[src/rtl/memory_access_unit.sv]
// Memory-stage sequencer: turns EX/MEM load/store controls into 32-bit req/gnt/rvalid beats
// (one for scalars, LANES for vectors), stalls upstream, and registers results into MEM/WB.
module memory_access_unit #(
    parameter int ADDR_WIDTH = 32,
    parameter int DATA_WIDTH = 32,
    parameter int VEC_WIDTH  = 128
) (
    input  logic                  clk,
    input  logic                  rst,
    input  logic                  RegWriteM,
    input  logic                  MemWriteM,
    input  logic                  MemReadM,
    input  logic                  VectorM,
    input  logic                  PCSrcM,
    input  logic [ADDR_WIDTH-1:0] ALUResultM,
    input  logic [VEC_WIDTH-1:0]  WriteDataM,
    output logic                  mem_req,
    output logic                  mem_we,
    output logic [ADDR_WIDTH-1:0] mem_addr,
    output logic [DATA_WIDTH-1:0] mem_wdata,
    input  logic                  mem_gnt,
    input  logic                  mem_rvalid,
    input  logic [DATA_WIDTH-1:0] mem_rdata,
    output logic                  StallM,
    output logic                  RegWriteW,
    output logic                  MemtoRegW,
    output logic                  PCSrcW,
    output logic [ADDR_WIDTH-1:0] ALUOutW,
    output logic [VEC_WIDTH-1:0]  ReadDataW
);
    localparam int BYTES  = DATA_WIDTH / 8;
    localparam int LANES  = VEC_WIDTH / DATA_WIDTH;
    localparam int BEAT_W = (LANES > 1) ? $clog2(LANES) : 1;
    localparam logic [ADDR_WIDTH-1:0] OFF_MASK = ADDR_WIDTH'(BYTES - 1);

    typedef enum logic [1:0] {S_IDLE, S_REQ, S_RESP, S_DONE} state_t;

    state_t                state_q;
    logic [BEAT_W-1:0]     beat_q;
    logic [DATA_WIDTH-1:0] lane_q [LANES];
    logic [DATA_WIDTH-1:0] wlane  [LANES];
    logic [VEC_WIDTH-1:0]  rd_flat;
    logic                  access;
    logic                  is_load;
    logic [BEAT_W-1:0]     last_beat;
    logic [ADDR_WIDTH-1:0] beat_addr;

    genvar gi;
    generate
        for (gi = 0; gi < LANES; gi++) begin : g_lane
            assign wlane[gi] = WriteDataM[gi*DATA_WIDTH +: DATA_WIDTH];
            assign rd_flat[gi*DATA_WIDTH +: DATA_WIDTH] = lane_q[gi];
        end
    endgenerate

    // A simultaneous read+write request is executed as a store.
    assign access    = MemReadM | MemWriteM;
    assign is_load   = MemReadM & ~MemWriteM;
    assign last_beat = VectorM ? BEAT_W'(LANES - 1) : '0;
    assign beat_addr = ALUResultM + ADDR_WIDTH'(beat_q) * ADDR_WIDTH'(BYTES);

    assign mem_req   = (state_q == S_REQ);
    assign mem_we    = mem_req & MemWriteM;
    assign mem_addr  = mem_req ? (beat_addr & ~OFF_MASK) : '0;
    assign mem_wdata = mem_req ? wlane[beat_q] : '0;
    assign StallM    = ((state_q == S_IDLE) & access) | (state_q == S_REQ) | (state_q == S_RESP);

    always_ff @(posedge clk) begin
        if (!rst) begin
            state_q   <= S_IDLE;
            beat_q    <= '0;
            for (int i = 0; i < LANES; i++) lane_q[i] <= '0;
            RegWriteW <= 1'b0;
            MemtoRegW <= 1'b0;
            PCSrcW    <= 1'b0;
            ALUOutW   <= '0;
            ReadDataW <= '0;
        end else begin
            case (state_q)
                S_IDLE: begin
                    if (access) begin
                        state_q <= S_REQ;
                        beat_q  <= '0;
                        // Cleared so unused lanes of a scalar load read back as zero.
                        for (int i = 0; i < LANES; i++) lane_q[i] <= '0;
                    end
                end
                S_REQ: begin
                    if (mem_gnt) begin
                        if (!MemWriteM) begin
                            state_q <= S_RESP;
                        end else if (beat_q == last_beat) begin
                            state_q <= S_DONE;
                        end else begin
                            beat_q <= beat_q + 1'b1;
                        end
                    end
                end
                S_RESP: begin
                    if (mem_rvalid) begin
                        lane_q[beat_q] <= mem_rdata;
                        if (beat_q == last_beat) begin
                            state_q <= S_DONE;
                        end else begin
                            beat_q  <= beat_q + 1'b1;
                            state_q <= S_REQ;
                        end
                    end
                end
                S_DONE: state_q <= S_IDLE;
                default: state_q <= S_IDLE;
            endcase

            if (!StallM) begin
                RegWriteW <= RegWriteM;
                MemtoRegW <= MemReadM;
                PCSrcW    <= PCSrcM;
                ALUOutW   <= ALUResultM;
                ReadDataW <= ((state_q == S_DONE) && is_load) ? rd_flat : '0;
            end
        end
    end
endmodule

[config.mk]
export PLATFORM = ihp-sg13g2
export DESIGN_NAME = memory_access_unit
export DESIGN_NICKNAME = d
export VERILOG_FILES = /design/src/rtl/memory_access_unit.sv
export SDC_FILE = /design/constraint.sdc
export NUM_CORES = 1
export LEC_CHECK = 0
export BUFFER_PORTS_ARGS = -buffer_cell sg13g2_buf_2
export CAP_MARGIN = 20
export CORE_ASPECT_RATIO = 1.75
export CORE_MARGIN = 24
export CORE_UTILIZATION = 48
export DETAILED_ROUTE_END_ITERATION = 7
export HOLD_SLACK_MARGIN = 0.12
export MAX_ROUTING_LAYER = Metal4
export PLACE_DENSITY = 0.86
export SLEW_MARGIN = 20
export SYNTH_ARGS = -nofsm -noshare
export SYNTH_HDL_FRONTEND = slang
export SYNTH_SLANG_ARGS = --single-unit
export TNS_END_PERCENT = 1
[constraint.sdc]
create_clock -name clk -period 1 [get_ports clk]
set_input_delay 0.05 -clock clk [delete_from_list [all_inputs] [get_ports clk]]
set_output_delay 0.05 -clock clk [all_outputs]
set_load 0.02 [all_outputs]
# Word level (Yosys, flattened, before mapping)
# Memories as Yosys holds them, arrays and structs flattened.
# Cells that the tools add are included.
[word_totals]
rom_bits = 0
inputBits = 201
mem_bits_rw = 128
latch_bits = 0
word_cells = 74
out_inout_bits = 230
n_memories = 1
regBits = 167
[memory_table]
columns = ["memory", "depth", "word_bits", "read_ports", "rd_ports_with_merged_regs", "write_ports", "line", "text"]
rows = [
  ["lane_q", 4, 32, 4, 0, 4, "40", "logic [DATA_WIDTH-1:0] lane_q [LANES];"],
]
[op_classes]
add_sub_neg = 2
n_shift = 0
muxes = 36
n_eq_ne = 9
mul = 0
div = 0
magnitude_cmp = 1
reduce_logical = 6
bitwise_logic = 12
[op_table]
columns = ["operator", "n"]
rows = [
  ["$mux 32", 9],
  ["$mux 128", 1],
  ["$bmux 32 s2", 1],
  ["$add 32x4->32", 1],
  ["$reduce_or 32->1", 1],
  ["$mux 2", 13],
  ["$mux 1", 10],
  ["$pmux 2 s4", 1],
  ["$or 1x1->1", 7],
  ["$ne 2x2->1 const B", 3],
  ["$pmux 2 s3", 1],
  ["$reduce_and 5->1", 1],
  ["$eq 2x2->1 const B", 2],
  ["$reduce_and 4->1", 1],
  ["$and 1x1->1", 3],
  ["$ge 3x3->1 const B", 1],
  ["$ne 3x2->1 const B", 1],
  ["$not 2->3", 1],
  ["$reduce_bool 3->1", 1],
  ["$add 2x1->2 const B", 1],
  ["$eq 2x1->1 const B", 1],
  ["$eq 2x2->1", 1],
  ["$logic_not 2->1", 1],
  ["$ne 2x1->1 const B", 1],
  ["other kinds (2)", 2],
]

# Logic depth before layout (Yosys ltp)
# Gate-level depths: netlist of the first run.
[logic_depth]
ltp_word = 7
mapped_depth = 9
ltp_nobuf = 5

# Worst setup path after synthesis of the first run
# OpenSTA, ideal clock, no wires.
[synth_timing]
kind = "register to output"
start = "register beat_q[0]"
end = "output port mem_wdata[10]"
path_stages_with_launch = 6
n_path_buf = 3
arrival_ns = 1.012
setup_slack_ns = -0.062
cell_sequence = "dfrbpq_1 -> buf_8 -> buf_4 -> buf_2 -> mux4_1 -> and2_1"
[synth_between]
elab_chain_cells = 5
[synth_rtl]
columns = ["element", "line", "text"]
rows = [
  ["start, declared", "39", "logic [BEAT_W-1:0] beat_q;"],
  ["start signal, assigned", "95", "beat_q <= beat_q + 1'b1;"],
  ["start signal, assigned", "105", "beat_q <= beat_q + 1'b1;"],
  ["$not 2->3 (not written as such)", "65", "assign mem_wdata = mem_req ? wlane[beat_q] : '0;"],
  ["$bmux 32 s2", "65", ""],
  ["$mux 32 (not written as such) (2 in a row)", "65", ""],
  ["$mux 32", "65", ""],
  ["end, declared", "20", "output logic [DATA_WIDTH-1:0] mem_wdata,"],
]
# Every way passes these cells. The select of a mux whose other input is x is not followed.

# Worst setup path in the final report of the first run
[layout_timing]
start = "register beat_q[0]"
end = "output port mem_addr[21]"
[layout_between]
elab_chain_cells = 2
[layout_rtl]
columns = ["element", "line", "text"]
rows = [
  ["$add 32x4->32", "60", "assign beat_addr = ALUResultM + ADDR_WIDTH'(beat_q) * ADDR_WIDTH'(BYTES);"],
  ["$mux 32", "64", "assign mem_addr = mem_req ? (beat_addr & ~OFF_MASK) : '0;"],
  ["end, declared", "19", "output logic [ADDR_WIDTH-1:0] mem_addr,"],
]
# Every way passes these cells.

==> results of run 1 <==
## registers in the layout (all words and copies together) (netlist names)
signal,count
ReadDataW,128
lane_q,128
ALUOutW,32
beat_q,2
state_q,2
MemtoRegW,1
PCSrcW,1
RegWriteW,1
## worst reg2reg max path, stage by stage, from the launching register on
cell      delay, ps
dfrbpq_2        210
buf_1            80
buf_2            90
buf_8            90
nand4_1         110
or2_1           160
buf_4           110
buf_2           110
o21ai_1         120
## worst paths after layout
path / startpoint / end / slack [ps] / cells past startpoint
worst max-delay path: beat_q[0]$_SDFFE_PN0P_ / mem_addr[21] / -520 / 8
worst min-delay path: rst / ReadDataW[93]$_SDFFE_PN0N_ / 210 / 4
worst max register to register: beat_q[0]$_SDFFE_PN0P_ / lane_q[3][11]$_SDFFCE_PN0P_ / -240 / 8
worst min register to register: lane_q[3][25]$_SDFFCE_PN0P_ / lane_q[3][25]$_SDFFCE_PN0P_ / 290 / 2
## stage by stage
stage               cell area, µm²  util (%)  instances  hold slack, ps  setup WS (ps)
finish                       37060     73.34       2327           211.8         -524.4
global route                 37060     73.34       2327           192.8         -681.3
CTS                          36670     72.58       2321           159.6         -396.4
detailed placement           32900     65.12       2193           242.7         -197.8
global placement             32880     65.09       2191           231.8         -154.7
floorplan                    26900         -       1599           144.7         -62.06
## cell type report
| type | count | share of cell area [%] |
|---|---|---|
| timing repair buffer | 805 | 24.76 |
| clock buffer | 49 | 5.998 |
| inverter | 42 | 0.6316 |
| clock inverter | 1 | 0.01469 |
| tie | 297 | 5.817 |
| multi-input combinational | 838 | 23.76 |
| sequential | 295 | 39.01 |
## timing repair
item / CTS / global route
resized for setup: 55 / 44
hold buffers: 72 / 0
setup buffers: 6 / 6
endpoints found under the hold margin: 166 / 0
setup endpoints to repair: 356 / 359
pin swaps: 19 / 11
## placed cells by master, fill, tap and decap left out, types with 41 or more instances in the layout
cell | synthesis | final
a21oi_1 | 53 | 41
a22oi_1 | 129 | 129
buf_1 | 36 | 127
buf_16 | 0 | 54
buf_2 | 58 | 464
buf_4 | 18 | 65
buf_8 | 15 | 72
dfrbpq_1 | 295 | 292
dlygate4sd3_1 | 0 | 72
inv_1 | 42 | 42
nand2_1 | 47 | 44
nand3_1 | 140 | 140
nor2_1 | 152 | 147
o21ai_1 | 144 | 144
tiehi | 1 | 295
## metal layers
layer | global-route usage (%) | vias to the layer above | routed length (µm) | part of all wire [%]
Metal1 | - | 6645 | - | -
Metal2 | 35.27 | 6884 | 41210 | 49
Metal3 | 19.53 | 998 | 35080 | 41
Metal4 | 1.935 | 0 | 8673 | 10
Metal5 | - | - | 0 | 0
## Yosys cell counts (2+ instances only)
| cell type | count | area [µm²] |
|---|---|---|
| xnor2_1 | 6 | 87.09 |
| buf_1 | 36 | 261.3 |
| nor3_1 | 2 | 18.14 |
| buf_2 | 58 | 526.2 |
| a22oi_1 | 129 | 1399 |
| nand3_1 | 140 | 1270 |
| xor2_1 | 10 | 145.2 |
| nor2_1 | 152 | 1103 |
| and4_1 | 2 | 29.03 |
| nand2b_1 | 39 | 353.8 |
| a21oi_1 | 53 | 480.8 |
| dfrbpq_1 | 295 | 14450 |
| nor4_1 | 4 | 43.55 |
| nand2_1 | 47 | 341.1 |
| buf_4 | 18 | 261.3 |
| or3_1 | 14 | 177.8 |
| and2_1 | 39 | 353.8 |
| nand4_1 | 9 | 97.98 |
| mux2_1 | 4 | 72.58 |
| inv_1 | 42 | 228.6 |
| buf_8 | 15 | 353.8 |
| nor3_2 | 2 | 32.66 |
| or2_1 | 3 | 27.22 |
| mux4_1 | 32 | 1219 |
| o21ai_1 | 144 | 1306 |
## cells by family after synthesis
family,share of synthesized area [%]
AND/OR/NAND/NOR,15.88
AO/OA/AOI/OAI,12.93
flip-flops,58.38
buffers and inverters,6.590
multiplexers,5.219
XOR/XNOR,0.9383
other,0.05864
## where the power goes
part	total, mW	switching (mW)	internal, mW
Combinational	2.94	1.52	1.43
Clock	10.7	3.58	7.13
Sequential	16.2	0.0483	16.1
==> impl_metrics.tcl, run 1 <==
set metrics [dict create \
    routed_wl_mm 84.97 \
    netlist_instances 1304 \
    crit_required_ps 950 \
    drc_errors 0 \
    maxCapViolCount 0 \
    antenna_found_initial 0 \
    vias 14530 \
    fill_cells 2015 \
    syn_avg_cell_area_um2 18.99 \
    die_area_um2 76540 \
    netlist_area_um2 24760 \
    grtUsageTotal_pct 18.96 \
    cts_sinks 295 \
    wl_per_cell_um 36.51 \
    min_period_ps 1524 \
    worst_slew_pin_slew_ps 319.1 \
    grt-ovfl-total 0 \
    grt_max_degree 9 \
    avgViaCountPerCell 6.243 \
    clock_skew_ps 11.96 \
    period_share_pct 152.4 \
    fmax_mhz 656.0 \
    grt_pass1_wl_mm 116.5 \
    crit_family "compound AO/OA/AOI/OAI gates" \
    cts_tree "done" \
    cellLeakagePower_nw 1192 \
    clk_latency_ps 280 \
    cts_root_buffer "buf_16" \
    dpl.hpwl_mm 61.76 \
    hold_violations 0 \
    fin_setup_tns_ps -54910 \
    rsz0062_at_grt "true" \
    cp_max_fo 7 \
    ir_worst_vdd_v 0.01383 \
    tapCellCount 0 \
    synth_warnings 1 \
    htreeDepth 3 \
    io_buffers 428 \
    die_h_um 348.4 \
    violations "negative setup slack" \
    grt_pass1_vias 13740 \
    drive_above_1_share_pct 29.91 \
    drt-initial-drc-count 1307 \
    multi_input_area_um2 8805 \
    initial_utilization_pct 49.00 \
    cts_buffer_depth 3 \
    powerDensity_nw_per_um2 805.0 \
    finalSetupViolCount 345 \
    regArea_um2 14460 \
    crit_path_end_kind "primary output" \
    drv_fanout 0 \
    synth_seq_cells 295 \
    cpPeakStageDelay_ps 210 \
    timing.final.ws_setup_ps -524.4 \
    start_kind "flip-flop" \
    ant_nets 0 \
    ys.flop_type "dfrbpq_1" \
    drtPass1Iterations 5 \
    nNetsFinal 2526 \
    synth_seq_area_share_pct 58.38 \
    slew_headroom_pct 87.27 \
    status "finished with violations" \
    hold_path.class "in2reg" \
    core_area_um2 50520 \
    cp_data_arrival_time_ps 1470 \
    rows 78 \
    cts_buffers 46 \
    areaGrowthSynthToFinish_pct 49.67 \
    diodes 0 \
    place.gp.congestion 0.9506 \
    clkTransAtPathRegs_ps 30 \
    path_buf_inv 3 \
    cpMaxStageDelayCell "dfrbpq_2" \
    die-width_um 219.7 \
    path_class "reg2out" \
    pin_count 431 \
    design_power_total_mw 29.83 \
    slew_viol_final 0 \
    synthDistinctLibCells 34 \
    worstPathCellList "a21oi_2 -> nor2_2 -> nand4_1 -> buf_4 -> buf_8 -> o21ai_1 -> a21oi_2 -> buf_8" \
]
No activity file was read; power rests on OpenSTA's default activity.
==> run 2, diff against run 1 <==
- PLACE_DENSITY: 0.86 -> 0.79
==> impl_metrics.tcl, run 2 (same netlist as run 1, synthesis figures left out) <==
set metrics [dict create \
    cts_sinks 295 \
    drc_errors 0 \
    path_buf_inv 2 \
    antenna_found_initial 0 \
    die_area_um2 76540 \
    grt_max_degree 9 \
    hold_violations 0 \
    cts_buffer_depth 3 \
    crit_family "simple AND/OR/NAND/NOR gates" \
    netSwitchingFraction_pct 17.02 \
    rows 78 \
    timing.final.ws_setup_ps -476.3 \
    place_area_um2 33020 \
    hold_end "beat_q[1]$_SDFFE_PN0P_" \
    die-width_um 219.7 \
    timing.rr.end "lane_q[1][23]$_SDFFCE_PN0P_" \
    period_share_pct 147.6 \
    grt_pass1_wl_mm 113.1 \
    start_kind "flip-flop" \
    cpPeakStageDelay_ps 200 \
    min_period_ps 1476 \
    crit_path_end_kind "primary output" \
    drv_fanout 0 \
    fin_area_um2 37110 \
    cellLeakagePower_nw 1182 \
    nNetsFinal 2523 \
    htreeDepth 3 \
    clkTransAtPathRegs_ps 20 \
    drive_above_1_share_pct 29.99 \
    ff2ff_path_depth 9 \
    slew_viol_final 0 \
    worst_slew_pin_slew_ps 291.0 \
    cts_root_buffer "buf_16" \
    cp_data_arrival_time_ps 1430 \
    fill_cells 2053 \
    cts_tree "done" \
    diodes 0 \
    largest_registers "ReadDataW: 128 flops, lane_q: 128 flops, ALUOutW: 32 flops" \
    p_comb_share_pct 9.7 \
    grt-ovfl-total 0 \
    crit_required_ps 950 \
    ir_worst_vdd_v 0.01744 \
    hold_path.class "in2reg" \
    cts_buffers 46 \
    seq_power_share_pct 54.4 \
    ant_nets 0 \
    instances_no_fill 2324 \
    rr_startpoint "state_q[0]$_SDFFE_PN0P_" \
    powerDensity_nw_per_um2 800.9 \
    path_class "reg2out" \
    internal_power_mw 24.66 \
    drtPass1Iterations 5 \
    wl_per_cell_um 34.38 \
    io_buffers 428 \
    finalSetupViolCount 345 \
    pre_cts_slack_ps -341.0 \
    clock_skew_ps 7.120 \
    cpMaxStageDelayCell "nor4_2" \
    hp-start "rst" \
    switchingPower_mw 5.059 \
    vias 14180 \
    dpl.hpwl_mm 61.49 \
    drt-initial-drc-count 1316 \
    ff2ff_setup_slack_ps -230 \
    maxCapViolCount 0 \
    initial_utilization_pct 49.00 \
    tapCellCount 0 \
    violations "negative setup slack" \
    clk_latency_ps 270 \
    rsz0062_at_grt "true" \
    status "finished with violations" \
    areaGrowthSynthToFinish_pct 49.89 \
    final_common_cell "buf_2" \
    die_h_um 348.4 \
    slew_headroom_pct 88.39 \
    grt_pass1_vias 13640 \
    pin_count 431 \
    fin_hold_ws_ps 155.9 \
    final_cell_mix "buf_2 (465), tiehi (295), dfrbpq_1 (292), nor2_1 (146), o21ai_1 (144)" \
    fmax_mhz 677.4 \
    cp_max_fo 4 \
    core_area_um2 50520 \
    worstPathCellList "nand3_1 -> nand2_2 -> buf_1 -> nand2_1 -> nor4_2 -> mux2_1 -> buf_2" \
    avgViaCountPerCell 6.102 \
    dp.cells 2193 \
    grtUsageTotal_pct 18.32 \
    power_frac_clock_pct 35.9 \
    min_path_cells 5 \
    place.gp.congestion 0.9170 \
    fin_setup_tns_ps -45790 \
    routed_wl_mm 79.91 \
]
run 2: worst max-delay path by stage:
stage,startpoint,endpoint,slack (ps),cells past startpoint
global placement,ALUResultM[10],mem_addr[29],-160,9
floorplan,beat_q[0]$_SDFFE_PN0P_,mem_wdata[10],-60,5
global route,beat_q[0]$_SDFFE_PN0P_,mem_addr[24],-610,7
detailed placement,state_q[0]$_SDFFE_PN0P_,lane_q[1][23]$_SDFFCE_PN0P_,-340,9
finish,beat_q[0]$_SDFFE_PN0P_,mem_addr[24],-480,7
CTS,beat_q[0]$_SDFFE_PN0P_,mem_addr[31],-430,7
run 2: worst min-delay path, stage by stage:
cell and delay [ps]:
buf_2 80, and2_2 100, buf_1 80, o21ai_1 40, nor2_1 30
run 2: through the flow:
| stage | util (%) | power, mW |
|---|---|---|
| finish | 73.45 | 29.72 |
| CTS | 72.97 | 29.57 |
| global placement | 65.32 | 18.67 |
| detailed placement | 65.35 | 18.71 |
| floorplan | - | 17.52 |
| global route | 73.45 | 30.31 |
run 2: area by class of cell:
type                    count  area, µm²  share of cell area [%]
clock buffers              49       2223                   5.989
clock inverters             1      5.443                 0.01467
inverters                  42      230.4                  0.6209
multi-input cells         838       8811                   23.74
flip-flops and latches    295      14460                   38.96
tie cells                 297       2156                   5.808
repair buffers            802       9228                   24.87
run 2: metal layers:
layer	share of wire (%)	wire length [µm]	vias to the layer above	GRT usage (%)
Metal1	-	-	6632	-
Metal2	49	38940	6741	33.63
Metal3	43	34100	807	19.47
Metal4	8.6	6869	0	1.571
Metal5	0	0	-	-
run 2: power groups by stage:
stage | Combinational (mW) | Clock, mW | Sequential, mW
after floorplan | 1.20 | 0 | 16.3
after global placement | 2.39 | 0 | 16.3
after detailed placement | 2.42 | 0 | 16.3
after CTS | 2.72 | 10.7 | 16.2
after global routing | 3.05 | 11.1 | 16.2
final | 2.88 | 10.7 | 16.2
run 2: timing repair:
| action | in CTS | in global routing |
|---|---|---|
| pin swaps | 24 | 24 |
| setup buffers | 6 | 4 |
| hold endpoints to repair | 167 | 0 |
| gates cloned | 0 | 0 |
| hold buffers | 71 | 0 |
| resized for setup | 66 | 38 |
| setup endpoints to repair | 358 | 358 |
==> run 3, diff against run 2 <==
- CORE_UTILIZATION: 48 -> 45
- CTS_BUF_LIST: not set -> sg13g2_buf_8
- PLACE_DENSITY: 0.79 -> 0.74
- RECOVER_POWER: not set -> 25
==> impl_metrics.tcl, run 3 (same netlist as run 1, synthesis figures left out) <==
set metrics [dict create \
    routed_wl_mm 72.91 \
    ant_nets 0 \
    path_class "reg2out" \
    use_metal2_pct 27.16 \
    grt-ovfl-total 0 \
    cellLeakagePower_nw 1418 \
    finalSetupViolCount 334 \
    pre_cts_slack_ps -187.7 \
    crit_family "compound AO/OA/AOI/OAI gates" \
    path_buf_inv 3 \
    clock_skew_ps 10.77 \
    cts_root_buffer "buf_8" \
    nNetsFinal 2521 \
    core_area_um2 54230 \
    status "finished with violations" \
    cpMaxStageDelayCell "dfrbpq_2" \
    crit_start "beat_q[0]$_SDFFE_PN0P_" \
    die_area_um2 80720 \
    start_kind "flip-flop" \
    grt.metal3_usage_pct 18.88 \
    fmax_mhz 683.9 \
    drive_above_1_share_pct 28.73 \
    cts_sinks 295 \
    hp-start "MemWriteM" \
    cpPeakStageDelay_ps 200 \
    final_common_cell "buf_2" \
    fin_hold_ws_ps 181.3 \
    wl_per_cell_um 31.40 \
    tapCellCount 0 \
    powerDensity_nw_per_um2 706.4 \
    grt.busiest_layer "Metal2" \
    ir_worst_vdd_v 0.01558 \
    clk_latency_ps 300 \
    worstPathCellList "a21oi_2 -> nor2_2 -> nand4_1 -> buf_4 -> buf_8 -> o21ai_1 -> a21oi_2 -> buf_8" \
    rsz0062_at_grt "true" \
    place.gp.congestion 0.9129 \
    antenna_found_initial 0 \
    hold_path.class "in2reg" \
    htreeDepth 3 \
    worst_slew_pin_slew_ps 218.8 \
    die-width_um 225.3 \
    drc_errors 0 \
    cp_max_fo 7 \
    period_share_pct 146.2 \
    dpl.hpwl_mm 58.36 \
    drv_fanout 0 \
    violations "negative setup slack" \
    pin_count 431 \
    grt_pass1_wl_mm 105.0 \
    vias 13170 \
    cp_data_arrival_time_ps 1410 \
    areaGrowthSynthToFinish_pct 45.83 \
    final_core_util_pct 66.57 \
    final_cell_mix "buf_2 (436), tiehi (295), dfrbpq_1 (292), nor2_1 (149), buf_1 (149)" \
    use_metal4_pct 0.7266 \
    crit_required_ps 950 \
    grt_pass1_vias 13430 \
    hold_violations 0 \
    rr_startpoint "state_q[1]$_SDFFE_PN0P_" \
    cts_buffer_depth 3 \
    drtPass1Iterations 5 \
    initial_utilization_pct 45.65 \
    avgViaCountPerCell 5.672 \
    rows 81 \
    fin_area_um2 36100 \
    clkTransAtPathRegs_ps 30 \
    maxCapViolCount 0 \
    timing.final.ws_setup_ps -462.1 \
    die_h_um 358.3 \
    min_period_ps 1462 \
    grt_max_degree 9 \
    grtUsageTotal_pct 15.88 \
    crit_path_end_kind "primary output" \
    drt-initial-drc-count 800 \
    place_area_um2 32930 \
    diodes 0 \
    cts_buffers 46 \
    fill_cells 2553 \
    slew_headroom_pct 91.27 \
    io_buffers 428 \
    largest_registers "ReadDataW: 128 flops, lane_q: 128 flops, ALUOutW: 32 flops" \
    cts_tree "done" \
    slew_viol_final 0 \
]
run 3: cell types whose count changed in the layout (fill, tap and decap cells not counted), moves of 5 or more:
cell / change
buf_16: -47
buf_1: +24
buf_2: -29
buf_4: -5
buf_8: +55
run 3: where the power goes:
| group | total (mW) | internal [mW] | switching, mW |
|---|---|---|---|
| Combinational | 2.85 | 1.43 | 1.41 |
| Clock | 6.53 | 3.61 | 2.92 |
| Sequential | 16.1 | 16.1 | 0.0398 |
| Total | 25.5 | 21.1 | 4.37 |
run 3: what timing repair did:
action | in CTS | in global routing
hold buffers | 71 | 0
resized for setup | 90 | 42
endpoints found under the hold margin | 167 | 0
setup buffers | 3 | 7
setup endpoints to repair | 354 | 356
pin swaps | 33 | 17
run 3: cell type report:
cell class	count	area [µm²]	share of cell area [%]
timing repair buffer	800	9299	25.76
multi-input combinational	838	8796	24.36
clock inverter	1	5.443	0.01508
tie	297	2156	5.970
clock buffer	49	1156	3.201
inverter	42	234.1	0.6483
sequential	295	14460	40.04
run 3: worst paths after layout:
path / to / slack (ps) / cells after the start
worst max-delay path: mem_addr[28] / -460 / 8
worst min-delay path: state_q[1]$_SDFFE_PN0P_ / 180 / 5
worst max register to register: ReadDataW[3]$_SDFFE_PN0N_ / -150 / 8
worst min register to register: lane_q[2][29]$_SDFFCE_PN0P_ / 290 / 2
run 3: per-stage QoR:
step           setup TNS (ps)  std cells  total power [mW]
2_1_floorplan           -1836       1599             17.52
3_3_place_gp           -28180       2192             18.66
3_5_place_dp           -40800       2192             18.69
4_1_cts                -40050       2316             25.44
5_1_grt                -64290       2322             26.18
6_report               -38370       2322             25.50
run 3: worst reg2reg max path: stages (launching register included):
cell and delay (ps):
dfrbpq_2 230, buf_2 100, nand2_2 50, nor3_2 150, buf_8 140, buf_2 90, buf_2 90, a22oi_1 80
nor2_1 90
run 3: routing by layer:
layer / share of wire [%] / wire length [µm]
Metal5: 0 / 0
Metal4: 4.7 / 3451
Metal3: 47 / 33960
Metal2: 49 / 35500
